**src/rtl/toy_pack.sv**
```systemverilog
// Shared icache types and sizing constants for the MSHR array and the data RAM path.
// Holds dataram read/write payloads and the arbitrated dataram request format.
package toy_pack;

   localparam int MSHR_ENTRY_NUM  = 8;
   localparam int WR_STARVE_LIMIT = 4;

   localparam int WAY_W       = 2;
   localparam int IDX_W       = 6;
   localparam int TXNID_W     = 4;
   localparam int LINE_DATA_W = 32;
   localparam int ENTRY_ID_W  = (MSHR_ENTRY_NUM > 1) ? $clog2(MSHR_ENTRY_NUM) : 1;

   typedef struct packed {
      logic [WAY_W-1:0]   way;
      logic [IDX_W-1:0]   index;
      logic [TXNID_W-1:0] txnid;
   } dataram_rd_pld_t;

   typedef struct packed {
      logic [WAY_W-1:0]       way;
      logic [IDX_W-1:0]       index;
      logic [LINE_DATA_W-1:0] data;
      logic                   line_a;
   } dataram_wr_pld_t;

   typedef struct packed {
      logic                  is_wr;
      logic [ENTRY_ID_W-1:0] entry_id;
      dataram_rd_pld_t       rdA;
      dataram_rd_pld_t       rdB;
      dataram_wr_pld_t       wr;
   } dataram_req_t;

endpackage

```
**src/rtl/icache_rr_arb.sv**
```systemverilog
// N-way round-robin picker: searches from the pointer upward, reports a one-hot grant,
// and moves the pointer just past the winner when adv is asserted.
module icache_rr_arb #(
   parameter int N = 8,
   localparam int IW = (N > 1) ? $clog2(N) : 1
) (
   input  logic          clk,
   input  logic          rst,
   input  logic [N-1:0]  req,
   input  logic          adv,
   output logic [N-1:0]  gnt,
   output logic [IW-1:0] gnt_idx,
   output logic          gnt_vld
);

   logic [IW-1:0] ptr_reg;
   logic [IW-1:0] ptr_next;

   // Walk offsets from farthest to nearest so the entry closest to the pointer wins.
   always_comb begin
      int k;
      gnt_vld = 1'b0;
      gnt_idx = '0;
      k       = 0;
      for (int o = N - 1; o >= 0; o--) begin
         k = int'(ptr_reg) + o;
         if (k >= N) k = k - N;
         if (req[k]) begin
            gnt_vld = 1'b1;
            gnt_idx = IW'(k);
         end
      end
   end

   for (genvar gi = 0; gi < N; gi++) begin : g_gnt
      assign gnt[gi] = gnt_vld && (gnt_idx == IW'(gi));
   end

   always_comb begin
      ptr_next = ptr_reg;
      if (adv && gnt_vld) begin
         ptr_next = (gnt_idx == IW'(N - 1)) ? '0 : gnt_idx + IW'(1);
      end
   end

   always_ff @(posedge clk) begin
      if (rst) begin
         ptr_reg <= '0;
      end else begin
         ptr_reg <= ptr_next;
      end
   end

endmodule

```
**src/rtl/icache_dataram_arb.sv**
```systemverilog
// Arbiter for the shared icache data RAM port: linefill writes beat MSHR A/B reads,
// reads are round-robin, one registered request stage. Optional: ICACHE_DATARAM_ARB_STARVE_EN.
module icache_dataram_arb #(
   parameter int MSHR_ENTRY_NUM  = toy_pack::MSHR_ENTRY_NUM,
   parameter int WR_STARVE_LIMIT = toy_pack::WR_STARVE_LIMIT
) (
   input  logic                                         clk,
   input  logic                                         rst,
   input  logic [MSHR_ENTRY_NUM-1:0]                    v_rd_vld,
   input  toy_pack::dataram_rd_pld_t [MSHR_ENTRY_NUM-1:0] v_rd_pldA,
   input  toy_pack::dataram_rd_pld_t [MSHR_ENTRY_NUM-1:0] v_rd_pldB,
   output logic [MSHR_ENTRY_NUM-1:0]                    v_rd_rdy,
   input  logic                                         linefill_wr_vld,
   input  toy_pack::dataram_wr_pld_t                    linefill_wr_pld,
   output logic                                         linefill_wr_rdy,
   output logic                                         dataram_req_vld,
   output toy_pack::dataram_req_t                       dataram_req_pld,
   input  logic                                         dataram_req_rdy
);

   localparam int IW = (MSHR_ENTRY_NUM > 1) ? $clog2(MSHR_ENTRY_NUM) : 1;

   if (WR_STARVE_LIMIT < 1) begin : g_bad_limit
      $error("WR_STARVE_LIMIT must be at least 1");
   end

   logic                      stage_free;
   logic                      force_rd;
   logic                      wr_gnt;
   logic                      rd_gnt;
   logic [MSHR_ENTRY_NUM-1:0] rr_gnt;
   logic [IW-1:0]             rr_idx;
   logic                      rr_vld;

   logic                      req_vld_reg;
   toy_pack::dataram_req_t    req_reg;
   toy_pack::dataram_req_t    req_next;

   // A draining stage can be refilled in the same cycle, so back-to-back requests see no bubble.
   assign stage_free = !req_vld_reg || dataram_req_rdy;
   assign wr_gnt     = !rst && stage_free && linefill_wr_vld && !force_rd;
   assign rd_gnt     = !rst && stage_free && rr_vld && !wr_gnt;

   icache_rr_arb #(
      .N (MSHR_ENTRY_NUM)
   ) u_rd_rr (
      .clk     (clk),
      .rst     (rst),
      .req     (v_rd_vld),
      .adv     (rd_gnt),
      .gnt     (rr_gnt),
      .gnt_idx (rr_idx),
      .gnt_vld (rr_vld)
   );

   for (genvar gi = 0; gi < MSHR_ENTRY_NUM; gi++) begin : g_rd_rdy
      assign v_rd_rdy[gi] = rd_gnt && rr_gnt[gi];
   end

   assign linefill_wr_rdy = wr_gnt;

`ifdef ICACHE_DATARAM_ARB_STARVE_EN
   localparam int SW = $clog2(WR_STARVE_LIMIT + 1);

   logic [SW-1:0] starve_cnt_reg;
   logic [SW-1:0] starve_cnt_next;
   logic          rd_pending;

   assign rd_pending = |v_rd_vld;
   assign force_rd   = rd_pending && (starve_cnt_reg == SW'(WR_STARVE_LIMIT));

   // Counts writes that overtook a waiting read; stalled cycles leave it unchanged.
   always_comb begin
      starve_cnt_next = starve_cnt_reg;
      if (rd_gnt || !rd_pending) begin
         starve_cnt_next = '0;
      end else if (wr_gnt && (starve_cnt_reg != SW'(WR_STARVE_LIMIT))) begin
         starve_cnt_next = starve_cnt_reg + SW'(1);
      end
   end

   always_ff @(posedge clk) begin
      if (rst) begin
         starve_cnt_reg <= '0;
      end else begin
         starve_cnt_reg <= starve_cnt_next;
      end
   end
`else
   assign force_rd = 1'b0;
`endif

   always_comb begin
      req_next       = '0;
      req_next.is_wr = wr_gnt;
      if (wr_gnt) begin
         req_next.wr = linefill_wr_pld;
      end else begin
         req_next.entry_id = toy_pack::ENTRY_ID_W'(rr_idx);
         req_next.rdA      = v_rd_pldA[rr_idx];
         req_next.rdB      = v_rd_pldB[rr_idx];
      end
   end

   always_ff @(posedge clk) begin
      if (rst) begin
         req_vld_reg <= 1'b0;
         req_reg     <= '0;
      end else if (wr_gnt || rd_gnt) begin
         req_vld_reg <= 1'b1;
         req_reg     <= req_next;
      end else if (dataram_req_rdy) begin
         req_vld_reg <= 1'b0;
      end
   end

   assign dataram_req_vld = req_vld_reg;
   assign dataram_req_pld = req_reg;

endmodule

```
**config.mk**
```make
export PLATFORM = ihp-sg13g2
export DESIGN_NAME = icache_dataram_arb
export DESIGN_NICKNAME = d
export VERILOG_FILES = /design/src/rtl/toy_pack.sv /design/src/rtl/icache_rr_arb.sv /design/src/rtl/icache_dataram_arb.sv
export SDC_FILE = /design/constraint.sdc
export NUM_CORES = 1
export LEC_CHECK = 0
export BUFFER_PORTS_ARGS = -buffer_cell sg13g2_buf_2
export CORE_UTILIZATION = 40
export CTS_BUF_LIST = sg13g2_buf_2
export DETAILED_ROUTE_END_ITERATION = 8
export PLACE_DENSITY_LB_ADDON = 0.15
export SKIP_CTS_REPAIR_TIMING = 1
export SLEW_MARGIN = 10
export SYNTH_ARGS = -nofsm -noshare
export SYNTH_HDL_FRONTEND = slang
export SYNTH_SLANG_ARGS = --single-unit
export TNS_END_PERCENT = 20
```
**constraint.sdc**
```tcl
create_clock -name clk -period 3.02 [get_ports clk]
set_input_delay 0.453 -clock clk [delete_from_list [all_inputs] [get_ports clk]]
set_output_delay 0.453 -clock clk [all_outputs]
set_load 0.02 [all_outputs]
```
Word level (Yosys, flattened, before mapping). Index checks and enable logic that the tools add are counted.

$add $sub $neg: 16. Magnitude comparators: 17. Equal/unequal tests: 7. Mux-type cells: 57. Reduce and logical (&&, ||, !) cells: 28.

Operator list (count): less-than comparator 32 x 5 -> 1 bit (second input constant) (8); 2-to-1 mux 32 bit (8); >= comparator 32 x 5 -> 1 bit (second input constant) (7); subtractor 32 x 5 -> 32 bit (second input constant) (7); binary-select mux 12 bit (select 3 bit) (2); 2-to-1 mux 41 bit (1); 2-to-1 mux 27 bit (1); 2-to-1 mux 3 bit (9); 2-to-1 mux 1 bit (26); binary-select mux 1 bit (select 3 bit) (8); 2-to-1 mux 12 bit (2); logical AND 1 bit (21); adder 3 x 3 -> 4 bit (second input constant) (4); == test 3 bit (second input constant) (4); adder 3 x 2 -> 4 bit (second input constant) (2); == test 3 x 2 -> 1 bit (second input constant) (2); subtractor 3 x 4 -> 5 bit (second input constant) (1); adder 3 x 1 -> 4 bit (second input constant) (1); >= comparator 3 x 4 -> 1 bit (second input constant) (1); less-than comparator 3 x 4 -> 1 bit (second input constant) (1); adder 3 x 1 -> 3 bit (second input constant) (1); == test 3 x 1 -> 1 bit (second input constant) (1); zero test 1 bit (3); zero test 3 bit (1); other kinds (2) (3).

Bits in registers: 73. Bits of input ports: 245. Output and inout bits: 79.

Depth between registers and ports, before layout. Gate-level depths: netlist of run 1.

Word-level depth: 18. Mapped depth: 14.

By module. A second synthesis of run 1 with hierarchy kept.

Cells, all modules: 677. Area total of the unflattened synthesis: 10895.4 sq um.

Modules (own cells, without submodules): icache_dataram_arb (times used 1, cells each 497, area an instance 8556.8 sq um); icache_rr_arb (times used 1, cells each 180, area an instance 2338.6 sq um).

Least setup slack after synthesis of run 1. OpenSTA, ideal clock, no wires.

Path type: input to output. From: in v_rd_vld[0]. To: out v_rd_rdy[1]. Arrival: 1784 ps. Data required time: 2567 ps. Path slack: 783 ps. Cell stages on the path: 11. Path through: buf_4 -> mux2_1 -> mux2_1 -> mux2_1 -> a21o_1 -> a221oi_1 -> buf_4 -> nand2b_2 -> buf_8 -> and2_1 -> and2_1.

Cells in the longest elaborated chain, start to end: 14. Elaborated cells between the ends (all ways): 45.

RTL lines: start, declared (RTL line icache_dataram_arb.sv:9) `input logic [MSHR_ENTRY_NUM-1:0] v_rd_vld,`; binary-select mux 1 bit (select 3 bit) (RTL line icache_rr_arb.sv:28) `if (req[k]) begin`; 2-to-1 mux 1 bit (not written as such) (2 in a row) (RTL line icache_rr_arb.sv:28); 2-to-1 mux 3 bit / 2-to-1 mux 1 bit (equally long branches) (8 in a row) (RTL line icache_rr_arb.sv:28); == test 3 x 1 -> 1 bit / logical AND 1 bit (equally long branches) (RTL line icache_rr_arb.sv:36, icache_dataram_arb.sv:42); logical AND 1 bit, on equally long branches (RTL line icache_rr_arb.sv:36, icache_dataram_arb.sv:42); logical AND 1 bit (*) (RTL line icache_dataram_arb.sv:57) `assign v_rd_rdy[gi] = rd_gnt && rr_gnt[gi];`; end, declared (RTL line icache_dataram_arb.sv:12) `output logic [MSHR_ENTRY_NUM-1:0] v_rd_rdy,`.

Mark *: on every way between the ends. The rest lies on a longest branch, timed or not. The select of a mux whose other input is x is not followed.

Worst setup path in the final report of run 1.
From: reg u_rd_rr.ptr_reg[2]. To: out v_rd_rdy[1].

Cells in the longest elaborated chain, start to end: 17. Elaborated cells between the ends (all ways): 76.

RTL lines: start, declared (RTL line icache_rr_arb.sv:16) `logic [IW-1:0] ptr_reg;`; start signal, assigned (RTL line icache_rr_arb.sv:50) `ptr_reg <= ptr_next;`; adder 3 x 3 -> 4 bit (RTL line icache_rr_arb.sv:26) `k = int'(ptr_reg) + o;`; subtractor 32 x 5 -> 32 bit / >= comparator 32 x 5 -> 1 bit (equally long branches) (RTL line icache_rr_arb.sv:27) `if (k >= N) k = k - N;`; 2-to-1 mux 32 bit (RTL line icache_rr_arb.sv:27); binary-select mux 1 bit (select 3 bit) (RTL line icache_rr_arb.sv:28); 2-to-1 mux 1 bit (not written as such) (2 in a row) (RTL line icache_rr_arb.sv:28); 2-to-1 mux 3 bit / 2-to-1 mux 1 bit (equally long branches) (8 in a row) (RTL line icache_rr_arb.sv:28); == test 3 x 1 -> 1 bit / logical AND 1 bit (equally long branches) (RTL line icache_rr_arb.sv:36, icache_dataram_arb.sv:42); logical AND 1 bit, on equally long branches (RTL line icache_rr_arb.sv:36, icache_dataram_arb.sv:42); logical AND 1 bit (*) (RTL line icache_dataram_arb.sv:57).

Marks and branches as above.

==> out/metrics.cfg, run 1 <==
[logic_synthesis]
synth_comb_area_leader=compound AO/OA/AOI/OAI gates
synth-compound-area-share_pct=26.2
avgSynthCellArea_sq_um=15.6
synthMuxAreaShare_pct=7.99
seq_area_frac_synth_pct=27.8
ys.warnings.count=1
synthesis.area_sq_um=12900
synth.distinct_cells=37
synthXorXnorAreaFrac_pct=0.338
synth-seq-cells=73
synth-simple-area-share_pct=23.8
post_synth_inst_count=824

[clock_network]
htreeDepth=4
clk_latency_ns=0.35
cts_tree=done
cts_buffers=17
clk_pin_slew_ns=0.07
clkSinkCount=73
clock_path_buffers=2
root_buffer=buf_2

[setup_path]
crit_path_end_kind=output port
path_cells=buf_1 > mux4_1 > and2_1 > a21oi_1 > a21o_1 > a221oi_1 > buf_4 > nand2b_2 > and2_1 > and2_1 > buf_2
start_kind=flip-flop
crit_path_max_fanout=8
arrival_ns=2.35
worstSetupPathType=flip-flop to output port
critPathSlowestCell=dfrbpq_1
crit_path_max_incr_delay_ns=0.37
cp_common_cell=and2_1
cp.required_ns=2.57

[place]
io_buffers=323
dpl.hpwl_mm=33.6
place.gp.congestion=0.625
preCtsSetupSlack_ns=0.240

[route]
drc=0
dr.pass1.iters=5
wirelength_mm=39.9
drt-wirelength-per-cell_um=30.9
drtAntennaViolNets=0
via_per_inst=6.17
drt_iter0_drc=546
vias=7962

[die]
rows=47
fp.dieW_um=214
tapCellCount=0
start_util_pct=40.5
core_area_sq_um=31800
dieArea_sq_um=46000
boundaryPins=324
dieHeight_um=214

[timing]
finClkSkew_ns=0.0201
fin_crit_ns=2.80
finalSetupTns_ns=0
timing.hold.ws_ns=0.266
worstMarginPinSlew_ns=0.356
rsz0062_at_grt=no
setup_violations=0
slew_violations=0
fin_ws_ns=0.219
fmax_mhz=357
period_share_pct=92.8
slew_headroom_pct=85.8
drv_fanout=1
hold_viol=0

[hold_path]
min_path_type=primary input to flip-flop

[global_routing]
antenna_found_initial=0
grt_overflow=0
grt_first_pass_wirelength_mm=57.7
grt_use_total_pct=11.1
grt_max_degree=17
grt_pass1_vias=8298

[final_layout]
largest_reg_flops=69
final_common_cell=buf_2
finish.utilization_pct=50.5
syn_to_final_growth_pct=24.7
diodes=0
fin_nets=1531
final_layout_size_suffix_gt1_share_pct=32.2
layout_common_cells=buf_2 (353), buf_1 (150), o21ai_1 (120), a221oi_1 (90), nand3b_1 (86)

[pwr]
ir_drop_mv=5.26
cellPowerDensity_nw_per_um2=201
leakagePower_uw=1.05

[outcome]
status=complete, but fails checks
violations=max-fanout violations

[run]
cap_violations=0

[worst max-delay path: cells and delay by family, from the launching register on]
family | cells | cell delay, ns
AOI/OAI and AO/OA | 3 | 0.41
buffers and inverters | 3 | 0.55
DFF | 1 | 0.37
muxes | 1 | 0.17
and+or+nand+nor | 4 | 0.50
[logic make-up after synthesis]
group | count (synthesis)
buffers and inverters | 128
other | 1
AO/OA/AOI/OAI | 301
AND/OR/NAND/NOR | 279
multiplexers | 39
XOR/XNOR | 3
flip-flops | 73
[per-layer routing]
| metal | wire length [um] | GRT usage, % |
|---|---|---|
| Metal5 | 12 | 0 |
| Metal4 | 1010 | 0.125 |
| Metal3 | 20200 | 19.9 |
| Metal2 | 18600 | 24.6 |
[final cells by class]
type,instances,area [sq um]
sequential,73,3580
timing repair buffer,489,4180
multi-input combinational,622,7530
fill,1960,15700
tie,73,530
clock inverter,7,38.1
inverter,10,63.5
clock buffer,17,154
[where the power goes]
group          switching [uW]  internal [uW]  total (uW)
logic                     832            607        1440
clock network             235            117         352
registers                34.5           1400        1430
[worst paths after layout]
kind / from / depth (start not counted) / to / slack, ns
setup reg to reg: u_rd_rr.ptr_reg[1]$_SDFFE_PP0P_ / 13 / dataram_req_pld[58]$_SDFFE_PP0P_ / 0.43
hold reg to reg: dataram_req_pld[68]$_SDFFE_PP0P_ / 2 / dataram_req_pld[68]$_SDFFE_PP0P_ / 0.30
hold / removal: rst / 2 / dataram_req_pld[18]$_SDFFE_PP0P_ / 0.27
setup / recovery: u_rd_rr.ptr_reg[2]$_SDFFE_PP0P_ / 11 / v_rd_rdy[1] / 0.22
[cells in the mapped netlist (all sizes together)]
| cell | instances | share of area (%) |
|---|---|---|
| a21o | 7 | 0.69 |
| a21oi | 77 | 6.4 |
| a221oi | 90 | 10 |
| a22oi | 7 | 0.59 |
| and2 | 14 | 0.99 |
| and3 | 3 | 0.30 |
| buf | 118 | 13 |
| dfrbpq | 73 | 28 |
| inv | 10 | 0.48 |
| mux2 | 23 | 3.3 |
| mux4 | 16 | 4.7 |
| nand2 | 57 | 3.2 |
| nand2b | 9 | 0.68 |
| nand3 | 44 | 3.1 |
| nand3b | 86 | 8.5 |
| nor2 | 23 | 1.4 |
| nor2b | 1 | 0.070 |
| nor3 | 10 | 0.76 |
| nor4 | 27 | 4.4 |
| o21ai | 120 | 8.5 |
| or2 | 3 | 0.21 |
| or4 | 2 | 0.23 |
| tiehi | 1 | 0.056 |
| xnor2 | 3 | 0.34 |
[metrics by stage]
step / power, uW / instances / instance area (sq um)
2_1_floorplan: 2580 / 896 / 13400
3_3_place_gp: 2860 / 1262 / 15800
3_5_place_dp: 2870 / 1262 / 15800
4_1_cts: 3220 / 1286 / 16000
5_1_grt: 3410 / 1291 / 16100
6_report: 3220 / 1291 / 16100
No activity file was read; power rests on OpenSTA's default activity.
==> inputs of run 2 (changes only) <==
--- a/config.mk
+++ b/config.mk
@@ -6,7 +6,7 @@
 export NUM_CORES = 1
 export LEC_CHECK = 0
 export BUFFER_PORTS_ARGS = -buffer_cell sg13g2_buf_2
-export CORE_UTILIZATION = 40
+export CORE_UTILIZATION = 25
 export CTS_BUF_LIST = sg13g2_buf_2
 export DETAILED_ROUTE_END_ITERATION = 8
 export PLACE_DENSITY_LB_ADDON = 0.15
==> out/metrics.cfg, run 2 (synthesis results as in run 1) <==
[final_layout]
design_area_sq_um=16100
layout_common_cells=buf_2 (356), buf_1 (147), o21ai_1 (120), a221oi_1 (90), nand3b_1 (86)
fin_nets=1535
final_layout_size_suffix_gt1_share_pct=32.6
diodes=0
fillers=3519
syn_to_final_growth_pct=25.3
finish.utilization_pct=31.9
multiInputGateArea_sq_um=7530
seq_area_sq_um=3580
fin_cells=1295
largest_reg_flops=69
final_common_cell=buf_2

[pwr]
power_uw=3310
ir_drop_mv=1.46
cellPowerDensity_nw_per_um2=205
leakagePower_uw=2.20

[setup_path]
crit_path_end_kind=output port
cp.required_ns=2.57
crit_path_max_fanout=8
r2r_start=u_rd_rr.ptr_reg[1]$_SDFFE_PP0P_
arrival_ns=2.35
r2r-end=dataram_req_pld[60]$_SDFFE_PP0P_
start_kind=flip-flop
r2r_setup_slack_ns=0.36
r2r_cells=14
worstSetupPathType=flip-flop to output port

[die]
rows=59
boundaryPins=324
dieHeight_um=262
start_util_pct=25.5
dieArea_sq_um=68600
fp.dieW_um=262
core_area_sq_um=50500
tapCellCount=0

[global_routing]
grt_max_degree=17
antenna_found_initial=0
grt_overflow=0
grt_pass1_vias=8487
grt_use_total_pct=8.47
grt_first_pass_wirelength_mm=65.0

[place]
dpl.hpwl_mm=38.9
place.gp.congestion=0.630
dpl_cell_area_sq_um=15900
io_buffers=323
place_inst=1266

[timing]
slew_violations=0
finClkSkew_ns=0.0281
drv_fanout=1
finalSetupTns_ns=0
fmax_mhz=356
setup_violations=0
worstMarginPinSlew_ns=0.369
slew_headroom_pct=85.3
hold_viol=0
rsz0062_at_grt=no
period_share_pct=92.9
fin_crit_ns=2.81

[clock_network]
cts_tree=done
clk_latency_ns=0.35
clock_path_buffers=2
cts_buffers=17
clkSinkCount=73
clk_pin_slew_ns=0.09
htreeDepth=4
root_buffer=buf_2

[route]
wirelength_mm=45.4
drt-wirelength-per-cell_um=35.1
vias=8004
drc=0
dr.pass1.iters=4
drtAntennaViolNets=0
via_per_inst=6.18
drt_iter0_drc=444

[outcome]
violations=max-fanout violations
status=complete, but fails checks

[hold_path]
min_path_type=primary input to flip-flop
hold_path_startpoint=linefill_wr_pld[38]
whs_path_depth=3
min_to=dataram_req_pld[38]$_SDFFE_PP0P_

[run]
cap_violations=0

==> run 2: cell count changes in the layout (fill, tap and decap cells not counted), sizes merged <==
cell / change
buf: +4
==> run 2: cell type report <==
class                           count  area share (%)
Multi-Input combinational cell    622            46.6
Timing Repair Buffer              493            26.3
Inverter                           10           0.382
Tie cell                           73            3.28
Clock inverter                      7           0.236
Clock buffer                       17           0.955
Sequential cell                    73            22.2
==> run 2: power by group <==
part | internal (uW) | total, uW | switching [uW]
Clock | 117 | 391 | 272
Combinational | 617 | 1490 | 876
Sequential | 1390 | 1430 | 31.1
Total | 2130 | 3310 | 1180
==> run 2: how the worst max path moves through the flow <==
stage	to	startpoint	cells past startpoint
final	v_rd_rdy[0]	u_rd_rr.ptr_reg[0]$_SDFFE_PP0P_	10
after global routing	v_rd_rdy[1]	u_rd_rr.ptr_reg[1]$_SDFFE_PP0P_	11
after CTS	v_rd_rdy[0]	u_rd_rr.ptr_reg[0]$_SDFFE_PP0P_	10
after detailed placement	dataram_req_pld[61]$_SDFFE_PP0P_	v_rd_vld[2]	14
after global placement	dataram_req_pld[61]$_SDFFE_PP0P_	v_rd_vld[2]	14
after floorplan	v_rd_rdy[1]	v_rd_vld[0]	11
==> run 2: routing by layer <==
| layer | global-route usage (%) | share of wire, % | routed length [um] | vias to the layer above |
|---|---|---|---|---|
| Metal5 | 0 | 0.055 | 25 | - |
| Metal4 | 0.107 | 1.9 | 866 | 4 |
| Metal3 | 15.4 | 51 | 23200 | 152 |
| Metal2 | 18.6 | 47 | 21400 | 3774 |
| Metal1 | - | - | - | 4074 |
==> run 2: through the flow <==
step,setup WS (ns),hold WS [ns]
2_1_floorplan,0.783,0.332
3_3_place_gp,0.246,0.281
3_5_place_dp,0.253,0.284
4_1_cts,0.0742,0.240
5_1_grt,0.00376,0.200
6_report,0.214,0.267
==> run 2: critical path, cell delays in order (launching register included) <==
cell and delay (ns):
dfrbpq_1 0.31, buf_2 0.20, mux4_1 0.31, nor4_2 0.17, or4_1 0.18, a221oi_1 0.12, buf_2 0.16, nor2_2 0.15
and2_2 0.19, and2_1 0.11, buf_2 0.10
==> inputs of run 3 (changes only) <==
--- a/config.mk
+++ b/config.mk
@@ -9,7 +9,7 @@
 export CORE_UTILIZATION = 25
 export CTS_BUF_LIST = sg13g2_buf_2
 export DETAILED_ROUTE_END_ITERATION = 8
-export PLACE_DENSITY_LB_ADDON = 0.15
+export PLACE_DENSITY = 0.57
 export SKIP_CTS_REPAIR_TIMING = 1
 export SLEW_MARGIN = 10
 export SYNTH_ARGS = -nofsm -noshare
==> out/metrics.cfg, run 3 (synthesis results as in run 1) <==
[route]
wirelength_mm=42.5
metal4_length_um=763
drt_iter0_drc=394
drc=0
drtAntennaViolNets=0
drt-wirelength-per-cell_um=32.8
metal2Wirelength_mm=20.0
vias=8038
dr.pass1.iters=4
via_per_inst=6.20
route.metal3.wl_mm=21.7

[timing]
period_share_pct=91.5
hold_viol=0
worstMarginPinSlew_ns=0.379
fmax_mhz=362
timing.hold.ws_ns=0.288
drv_fanout=1
slew_headroom_pct=84.9
setup_violations=0
finClkSkew_ns=0.0154
slew_violations=0
fin_crit_ns=2.76

[die]
start_util_pct=25.5
tapCellCount=0
dieArea_sq_um=68600
rows=59
boundaryPins=324
fp.dieW_um=262
core_area_sq_um=50500
dieHeight_um=262

[pwr]
cellPowerDensity_nw_per_um2=202
leakagePower_uw=2.20
ir_drop_mv=6.51
power_uw=3280

[setup_path]
path_cells=buf_2 > buf_1 > mux4_1 > mux2_1 > a221oi_1 > o21ai_1 > a21o_2 > nand2b_2 > and2_1 > and2_1 > buf_2
cp.required_ns=2.57
start_kind=flip-flop
worstSetupPathType=flip-flop to output port
crit_path_end_kind=output port
critPathSlowestCell=dfrbpq_1
crit_family=compound AO/OA/AOI/OAI gates
arrival_ns=2.31
crit_path_max_incr_delay_ns=0.25
crit_path_max_fanout=8
cp_num_buf_inv=3

[clock_network]
cts_tree=done
clk_latency_ns=0.35
root_buffer=buf_2
clkSinkCount=73
htreeDepth=4
clk_pin_slew_ns=0.07
cts_buffers=17
clock_path_buffers=2

[place]
dpl.hpwl_mm=36.5
place.gp.congestion=0.620
io_buffers=323

[final_layout]
final_common_cell=buf_2
largest_reg_flops=69
final_layout_size_suffix_gt1_share_pct=32.9
fillers=3467
multiInputGateArea_sq_um=7520
syn_to_final_growth_pct=25.7
diodes=0
fin_nets=1536
layout_common_cells=buf_2 (360), buf_1 (141), o21ai_1 (120), a221oi_1 (90), nand3b_1 (86)
seq_area_sq_um=3580

[global_routing]
antenna_found_initial=0
grt_pass1_vias=8705
grt_max_degree=17
grt_first_pass_wirelength_mm=62.3
grt_overflow=0
grt_use_total_pct=7.95

[outcome]
violations=max-fanout violations
status=complete, but fails checks

[hold_path]
min_path_type=primary input to flip-flop

[run]
cap_violations=0

==> run 3: cell count changes in the layout (fill, tap and decap cells not counted), sizes merged <==
cell / delta
buf: +1
==> run 3: through the flow <==
stage / instance area (sq um) / utilization (%) / setup TNS (ns) / std cells / setup slack, ns
after global placement: 16000 / 31.6 / 0 / 1269 / 0.326
after global routing: 16200 / 32.1 / -0.00229 / 1296 / -0.00229
after floorplan: 13400 / - / 0 / 896 / 0.783
after CTS: 16200 / 32.0 / 0 / 1293 / 0.0815
after detailed placement: 16000 / 31.6 / 0 / 1269 / 0.288
final: 16200 / 32.1 / 0 / 1296 / 0.257
==> run 3: area by class of cell <==
type                       count  area share (%)
multi-input combinational    622            46.4
inverter                      10           0.381
timing repair buffer         494            26.7
clock inverter                 7           0.235
clock buffer                  17           0.952
tie                           73            3.27
sequential                    73            22.1
==> run 3: worst reg2reg max path: stages, from the launching register on <==
cell	delay [ns]
dfrbpq_1	0.25
buf_2	0.16
buf_1	0.18
mux4_1	0.21
mux2_1	0.15
a221oi_1	0.14
o21ai_1	0.13
a21oi_2	0.20
buf_2	0.20
buf_1	0.18
buf_1	0.20
o21ai_1	0.11
a221oi_1	0.18
nor4_2	0.08
a21oi_2	0.07
==> run 3: metal layers <==
layer,up-vias,part of all wire [%],track usage (%)
Metal5,-,0,0
Metal1,4084,-,-
Metal4,0,1.8,0.0502
Metal3,154,51,14.6
Metal2,3800,47,17.3
==> run 3: final timing paths <==
| check | startpoint | endpoint | slack [ns] | cells after the start |
|---|---|---|---|---|
| min reg2reg | dataram_req_pld[68]$_SDFFE_PP0P_ | dataram_req_pld[68]$_SDFFE_PP0P_ | 0.31 | 2 |
| max reg2reg | u_rd_rr.ptr_reg[2]$_SDFFE_PP0P_ | dataram_req_pld[61]$_SDFFE_PP0P_ | 0.46 | 14 |
| min | linefill_wr_pld[26] | dataram_req_pld[26]$_SDFFE_PP0P_ | 0.29 | 3 |
| max | u_rd_rr.ptr_reg[2]$_SDFFE_PP0P_ | v_rd_rdy[1] | 0.26 | 11 |
==> run 3: power by group <==
part / internal [uW] / switching [uW]
combinational: 625 / 861
clock: 117 / 242
sequential: 1400 / 30.8
total: 2140 / 1130
